`config.mk`:
```
export PLATFORM = ihp-sg13g2
export DESIGN_NAME = sha_msg_feeder
export DESIGN_NICKNAME = d
export VERILOG_FILES = /design/src/rtl/sha_msg_feeder.sv
export SDC_FILE = /design/constraint.sdc
export NUM_CORES = 2
export LEC_CHECK = 0
export BUFFER_PORTS_ARGS = -buffer_cell sg13g2_buf_2
export CAP_MARGIN = 20
export CORE_AREA = 25 25 396 473
export DETAILED_ROUTE_END_ITERATION = 6
export DIE_AREA = 0 0 421 498
export MAX_ROUTING_LAYER = Metal4
export PLACE_DENSITY = 0.95
export SLEW_MARGIN = 40
export SYNTH_ARGS = -nofsm -noshare
export SYNTH_HDL_FRONTEND = slang
export SYNTH_SLANG_ARGS = --single-unit
```
`constraint.sdc`:
```
create_clock -name clk -period 3.3 [get_ports clk]
set_input_delay 0.165 -clock clk [delete_from_list [all_inputs] [get_ports clk]]
set_output_delay 0.165 -clock clk [all_outputs]
set_load 0.05 [all_outputs]
```
`src/rtl/sha_msg_feeder.sv`:
```
// Gathers a message from a valid/ready source into blocks of up to BLOCK_WORDS
// words, streams each block to the hash core and captures the final digest.
//
// state     | meaning
// ----------+------------------------------------------------------------
// IDLE      | waiting for msg_start
// INIT      | pulse sha_init, clear buffer, count and last flag
// FILL      | accept source words into the block buffer
// START     | request a block once the core is free
// SEND      | stream buffered words to the core
// WAIT_HASH | wait for the core digest of the final block
module sha_msg_feeder #(
    parameter int BLOCK_WORDS = 18
) (
    input  logic         clk,
    input  logic         reset,
    input  logic         msg_start,
    input  logic [31:0]  s_word,
    input  logic         s_valid,
    input  logic         s_last,
    output logic         s_ready,
    output logic         sha_init,
    output logic         mode_block,
    output logic         start_block,
    output logic [31:0]  block_word,
    output logic         block_word_valid,
    output logic         block_last,
    output logic [5:0]   words_in_block,
    input  logic         core_busy,
    input  logic         core_buffer_full,
    input  logic [511:0] core_out,
    input  logic         core_out_ready,
    output logic [511:0] digest,
    output logic         digest_valid,
    output logic         active
);

    localparam int IW = (BLOCK_WORDS > 1) ? $clog2(BLOCK_WORDS) : 1;
    localparam logic [5:0] FULL_COUNT = 6'(BLOCK_WORDS);

    typedef enum logic [2:0] {
        IDLE      = 3'd0,
        INIT      = 3'd1,
        FILL      = 3'd2,
        START     = 3'd3,
        SEND      = 3'd4,
        WAIT_HASH = 3'd5
    } state_t;

    state_t         state;
    state_t         state_next;

    logic [31:0]    buffer [BLOCK_WORDS];
    logic [5:0]     count;
    logic [IW-1:0]  rd_ptr;
    logic           last_flag;
    logic [511:0]   digest_q;
    logic           digest_valid_q;

    logic           handshake;
    logic           consume;
    logic           final_word;

    assign active           = (state != IDLE);
    assign mode_block       = active;
    assign block_last       = last_flag;
    assign words_in_block   = count;
    assign digest           = digest_q;
    assign digest_valid     = digest_valid_q;

    assign handshake  = s_valid && s_ready;
    // The core only takes a word once it has gone busy after start_block.
    assign consume    = block_word_valid && core_busy && !core_buffer_full;
    assign final_word = (6'(rd_ptr) == (count - 6'd1));

    always_ff @(posedge clk) begin
        if (reset) begin
            state <= IDLE;
        end else begin
            state <= state_next;
        end
    end

    always_comb begin
        state_next = state;
        case (state)
            IDLE: begin
                if (msg_start) begin
                    state_next = INIT;
                end
            end
            INIT: begin
                state_next = FILL;
            end
            FILL: begin
                if ((count == FULL_COUNT) || last_flag) begin
                    state_next = START;
                end
            end
            START: begin
                if (!core_busy && !core_buffer_full) begin
                    state_next = SEND;
                end
            end
            SEND: begin
                if (consume && final_word) begin
                    state_next = last_flag ? WAIT_HASH : FILL;
                end
            end
            WAIT_HASH: begin
                if (core_out_ready) begin
                    state_next = IDLE;
                end
            end
            default: begin
                state_next = IDLE;
            end
        endcase
    end

    always_comb begin
        s_ready          = 1'b0;
        sha_init         = 1'b0;
        start_block      = 1'b0;
        block_word       = '0;
        block_word_valid = 1'b0;
        case (state)
            INIT: begin
                sha_init = 1'b1;
            end
            FILL: begin
                s_ready = (count < FULL_COUNT) && !last_flag;
            end
            START: begin
                start_block = !core_busy && !core_buffer_full;
            end
            SEND: begin
                block_word       = buffer[rd_ptr];
                block_word_valid = 1'b1;
            end
            default: begin
            end
        endcase
    end

    always_ff @(posedge clk) begin
        if (state == INIT) begin
            for (int i = 0; i < BLOCK_WORDS; i++) begin
                buffer[i] <= '0;
            end
        end else if (handshake) begin
            buffer[count[IW-1:0]] <= s_word;
        end
    end

    always_ff @(posedge clk) begin
        if (reset) begin
            count          <= '0;
            rd_ptr         <= '0;
            last_flag      <= 1'b0;
            digest_q       <= '0;
            digest_valid_q <= 1'b0;
        end else begin
            digest_valid_q <= 1'b0;
            case (state)
                INIT: begin
                    count     <= '0;
                    rd_ptr    <= '0;
                    last_flag <= 1'b0;
                end
                FILL: begin
                    if (handshake) begin
                        count <= count + 6'd1;
                        if (s_last) begin
                            last_flag <= 1'b1;
                        end
                    end
                end
                SEND: begin
                    if (consume) begin
                        if (final_word) begin
                            // Count and flag stay visible through WAIT_HASH on the final block.
                            if (!last_flag) begin
                                count  <= '0;
                                rd_ptr <= '0;
                            end
                        end else begin
                            rd_ptr <= rd_ptr + IW'(1);
                        end
                    end
                end
                WAIT_HASH: begin
                    if (core_out_ready) begin
                        digest_q       <= core_out;
                        digest_valid_q <= 1'b1;
                    end
                end
                default: begin
                end
            endcase
        end
    end

endmodule

```
## Yosys cells after proc, flatten, opt, wreduce, memory -nomap -nowiden

Memories as Yosys holds them, arrays and structs flattened. A register that Yosys moved wholly into a read port is not among the register bits.
Index checks and enable logic that the tools add are counted.
Widths: inputs -> output; s select.

- Register bits: 528
- RAM bits: 576
- Input port bits: 552
- Output and inout bits: 558
- Logic and storage cells: 86
- Memories: 1

- Add/sub/neg operators: 3
- $lt $le $gt $ge: 1
- Equality and inequality tests: 18
- Muxes and demuxes: 34
- Bitwise logic cells: 1
- Reduce and logical (&&, ||, !) cells: 22

Memories:

| name | words | bits a word | rd ports | clocked after Yosys merged registers in | wr ports | RTL line | RTL |
|---|---|---|---|---|---|---|---|
| buffer | 18 | 32 | 1 | 1 | 18 | 53 | `logic [31:0] buffer [BLOCK_WORDS];` |

Operators by type and width:

| cell | number |
|---|---|
| $mux 32 | 2 |
| $reduce_or 32->1 | 1 |
| $mux 5 | 6 |
| $mux 6 | 4 |
| $ne 2x2->1 const B | 10 |
| $mux 3 | 6 |
| $pmux 3 s6 | 1 |
| $pmux 6 s3 | 1 |
| $mux 1 | 12 |
| $pmux 5 s2 | 1 |
| $reduce_and 5->1 | 2 |
| $add 6x1->6 const B | 1 |
| $eq 3x2->1 const B | 2 |
| $eq 3x3->1 const B | 2 |
| $eq 5x6->1 | 1 |
| $eq 6x5->1 const B | 1 |
| $logic_and 1x1->1 | 6 |
| $lt 6x5->1 const B | 1 |
| $reduce_and 3->1 | 2 |
| $reduce_bool 3->1 | 2 |
| $sub 6x1->6 const B | 1 |
| $add 5x1->5 const B | 1 |
| $reduce_bool 2->1 | 2 |
| $eq 3x1->1 const B | 1 |
| 8 further kinds | 10 |

## Longest topological paths before layout

- Word-level depth: 9
- Depth in mapped cells: 11
- Gate-level depth less buffers: 7

## Worst setup path after synthesis

No wires, ideal clock.

- Kind: register to register
- Start point: reg count[3], in the netlist words_in_block[3]
- End point: reg state[0]
- Setup time: 0.118 ns
- Data arrival time: 1.472 ns
- Data required time: 3.182 ns
- Slack: 1.710 ns
- Cell stages (with the launch flop): 11
- Buffers on the path: 4
- Period minus slack after synthesis: 1.590 ns
- Path through: dfrbpq_1 buf_8 buf_8 xnor2_1 xnor2_1 a22oi_1 or4_1 buf_4 o21ai_1 buf_8 and3_1

- Longest elaborated chain between the ends: 5
- Elaborated cells on any way between the ends: 8
- Those cells by class: add/sub (1); eq/ne (4); reduce/logical (3)

RTL lines:

| what | RTL line | RTL |
|---|---|---|
| from (decl) | 54 | `logic [5:0] count;` |
| from (signal assigned) | 173 | `count <= count + 6'd1;` |
| $sub 6x1->6 | 74 | `assign final_word = (6'(rd_ptr) == (count - 6'd1));` |
| $eq 5x6->1 | 74 |  |
| $logic_and 1x1->1 | 106 | `if (consume && final_word) begin` |
| $ne 2x2->1 (no line) | n/a |  |
| $reduce_and 5->1 (no line) (*) | n/a |  |
| to (signal assigned) | 80 | `state <= state_next;` |
| to (decl) | 50 | `state_t state;` |

Mark *: on every way between the ends. The rest lies on a longest branch, timed or not.
A chain may end at the register's enable or synchronous reset.

==> summary.md <==
| Metric | Value |
|---|---|
| Hold Crit Class | in -> reg |
| Worst Min Path Start | core_busy |
| TritonCTS Buffers | 188 |
| Clk Latency, worst-skew pair | 0.47 ns |
| Fill cell count | 4,736 |
| Worst VDD drop | 15.7 mV |
| Crit Path Max Fanout | 8 |
| Slew Limit Headroom | 0.663 |
| Via count | 65,600 |
| Layout cell share with drive strength beyond 1 | 0.165 |
| Crit path kind | reg -> out |
| # nets final | 8,643 |
| GRT Residual Overflow | 0 |
| Synth cell types | 36 |
| Failing checks | design-rule violations, max-fanout violations |
| Synth warn | 3 |
| Slew @ Worst Pin | 0.845 ns |
| Crit. End Element | primary output |
| Post-synthesis sequential area ratio | 0.582 |
| Postcts setup bufs | 0 |
| Most frequent cells in the layout | nand2_1 (1,302), buf_2 (1,127), dfrbpq_1 (1,109), tiehi (1,109), buf_1 (647) |
| Antenna Nets Post-Route | 0 |
| Grt Metal2 use | 0.592 |
| GR Util Metal3 | 0.389 |
| CTS H-tree depth | 5 |
| Vias per cell | 8.09 |
| Drc violations | 349 |
| RSZ-0062 raised after global routing | no |
| FF+latch count, synth | 1,109 |
| Final setup fails | 0 |
| Initial DRC count | 13,700 |
| Final WL | 465 mm |
| Initial antenna violation count | 14 |
| Core area | 165,000 um^2 |
| Die W | 421 um |
| Drt first pass iters | 7 |
| Status | finished with violations |
| All-Layer GR Usage | 0.374 |
| Largest net degree at the start of global routing | 17 |
| Die area | 210,000 um^2 |
| Cell Area, Synth | 93,300 um^2 |
| First-pass GRT wire length | 614 mm |
| Slew Viols, Final | 0 |
| Io pins | 1,110 |
| Grt Metal4 use | 0.139 |
| GP Congestion | 1.02 |
| Pwr dens | 276 nW/um^2 |
| CTS resizes | 0 |
| Area delta synth->final | 37.4% |
| Die H | 498 um |
| Clk slew on worst S/H paths | 0.03 ns |
| CP startpoint kind | register |
| Crit path required time | 3.13 ns |
| CTS tree | built |
| Gr busiest metal | Metal2 |
| Synth Instances | 4,998 |
| Max Buffers Root-to-Sink | 4 |
| Leak Pwr | 3670 nW |
| Routed WL per cell | 57.3 um |
| Post-detail-place hpwl | 257 mm |
| Commonest non-fill, non-tap cell in the layout | nand2_1 |
| Pwr Total | 35.4 mW |
| Max-cap violations | 0 |
| Finished Core Util | 0.775 |
| Synthesized area per cell | 18.7 um^2 |
| Clock skew | 0.0339 ns |
| Final min period | 3.00 ns |
| Worst endpoint data arrival time | 2.83 ns |
| Period utilization | 0.908 |
| Vias in the first global route | 57,500 |
| FMAX | 334 MHz |
| Total negative slack | 0 ns |
| Final Hold Viols | 0 |
| Max-fanout violation count | 1 |
| Port Buf Inserts | 1,109 |
| Num rows | 118 |
| Clk sinks | 1,109 |
| Starting Density | 0.564 |
| Root cell of the clock tree | buf_16 |
| Reg-to-reg startpoint | state[0] |
| Tap cells | 0 |
==> state kept, by name, indices dropped and copies added, names as in the netlist, named ones only <==
register / cells
block_last: 1
digest: 512
buffer: 576
words_in_block: 6
digest_valid: 1
state: 3
rd_ptr: 5
==> worst paths after layout <==
kind         cells past startpoint  slack (ns)             end
min reg2reg                      2        0.28  buffer[17][23]
max                              9        0.30  block_word[20]
max reg2reg                      8        0.58     digest[262]
min                              5        0.12        state[2]
==> power breakdown <==
part           internal [mW]  total (mW)  switching [mW]
combinational          0.922        3.12            2.20
clock                   8.81        13.8            5.00
sequential              18.4        18.4          0.0700
==> per-stage QoR <==
stage | setup slack, ns | cells | hold WS [ns] | instance area [um^2]
floorplan | 1.71 | 6106 | 0.261 | 101000
finish | 0.303 | 8115 | 0.117 | 128000
CTS | 0.279 | 8100 | 0.00206 | 128000
global placement | 1.11 | 7353 | 0.271 | 110000
global route | 0.194 | 8115 | 0.0804 | 128000
detailed placement | 0.942 | 7353 | 0.277 | 110000
==> logic make-up (layout without fill, tap and decap cells) <==
family / Yosys count / after routing / synth area share
buffers and inverters: 579 / 2574 / 0.0693
other: 1 / 1123 / 0.0000778
XOR/XNOR: 5 / 5 / 0.000778
AO/OA/AOI/OAI: 1194 / 1194 / 0.117
flip-flops: 1109 / 1109 / 0.582
AND/OR/NAND/NOR: 1913 / 1913 / 0.162
multiplexers: 197 / 197 / 0.0683
==> what timing repair did <==
item / CTS / global route
hold endpoints to repair: 620 / 1
endpoints found under the setup margin: 0 / 0
hold buffers: 547 / 1
==> layout make-up <==
type | count | area (um^2) | area share
clock buffer | 200 | 9050 | 0.0706
multi-input combinational | 3309 | 32500 | 0.253
sequential | 1109 | 54300 | 0.424
tie | 1109 | 8050 | 0.0628
inverter | 50 | 278 | 0.00217
timing repair buffer | 2324 | 23900 | 0.186
antenna | 14 | 76.2 | 0.000595
==> synthesized netlist by cell type <==
master / count / share of area
a21oi_1: 558 / 0.054
o21ai_1: 601 / 0.058
nand2_2: 1 / 0.00012
nor2_1: 26 / 0.0020
nor2b_2: 1 / 0.00014
a221oi_1: 10 / 0.0016
inv_1: 49 / 0.0029
or2_1: 4 / 0.00039
or3_1: 1 / 0.00014
tiehi: 1 / 0.000078
a21o_1: 4 / 0.00054
nand2_1: 1302 / 0.10
nor3_1: 11 / 0.0011
buf_16: 9 / 0.0044
dfrbpq_1: 1109 / 0.58
nor2b_1: 6 / 0.00058
buf_8: 51 / 0.013
buf_4: 117 / 0.018
nand3b_1: 3 / 0.00041
inv_4: 1 / 0.00012
nor2_2: 1 / 0.00012
a22oi_1: 21 / 0.0024
or4_1: 2 / 0.00031
nand4_1: 15 / 0.0018
nor4_2: 3 / 0.00070
nand3_1: 477 / 0.046
mux2_1: 57 / 0.011
and2_1: 7 / 0.00068
buf_1: 174 / 0.014
buf_2: 178 / 0.017
xnor2_1: 5 / 0.00078
nor3_2: 2 / 0.00035
nor4_1: 4 / 0.00047
mux4_1: 140 / 0.057
nand2b_1: 38 / 0.0037
and3_1: 9 / 0.0012
==> worst max-delay path: stages (launching register included) <==
cell and delay [ns]:
dfrbpq_1 0.33, buf_2 0.20, buf_1 0.31, buf_1 0.29, buf_2 0.29, mux4_1 0.32, mux2_1 0.16, a22oi_1 0.17
a21oi_1 0.13, buf_2 0.16
==> routing by layer <==
metal,vias to the layer above,routed length [um]
Metal5,-,0
Metal4,0,110000
Metal3,11800,188000
Metal2,30600,167000
Metal1,23200,-
(Power assumes the default switching activity.)
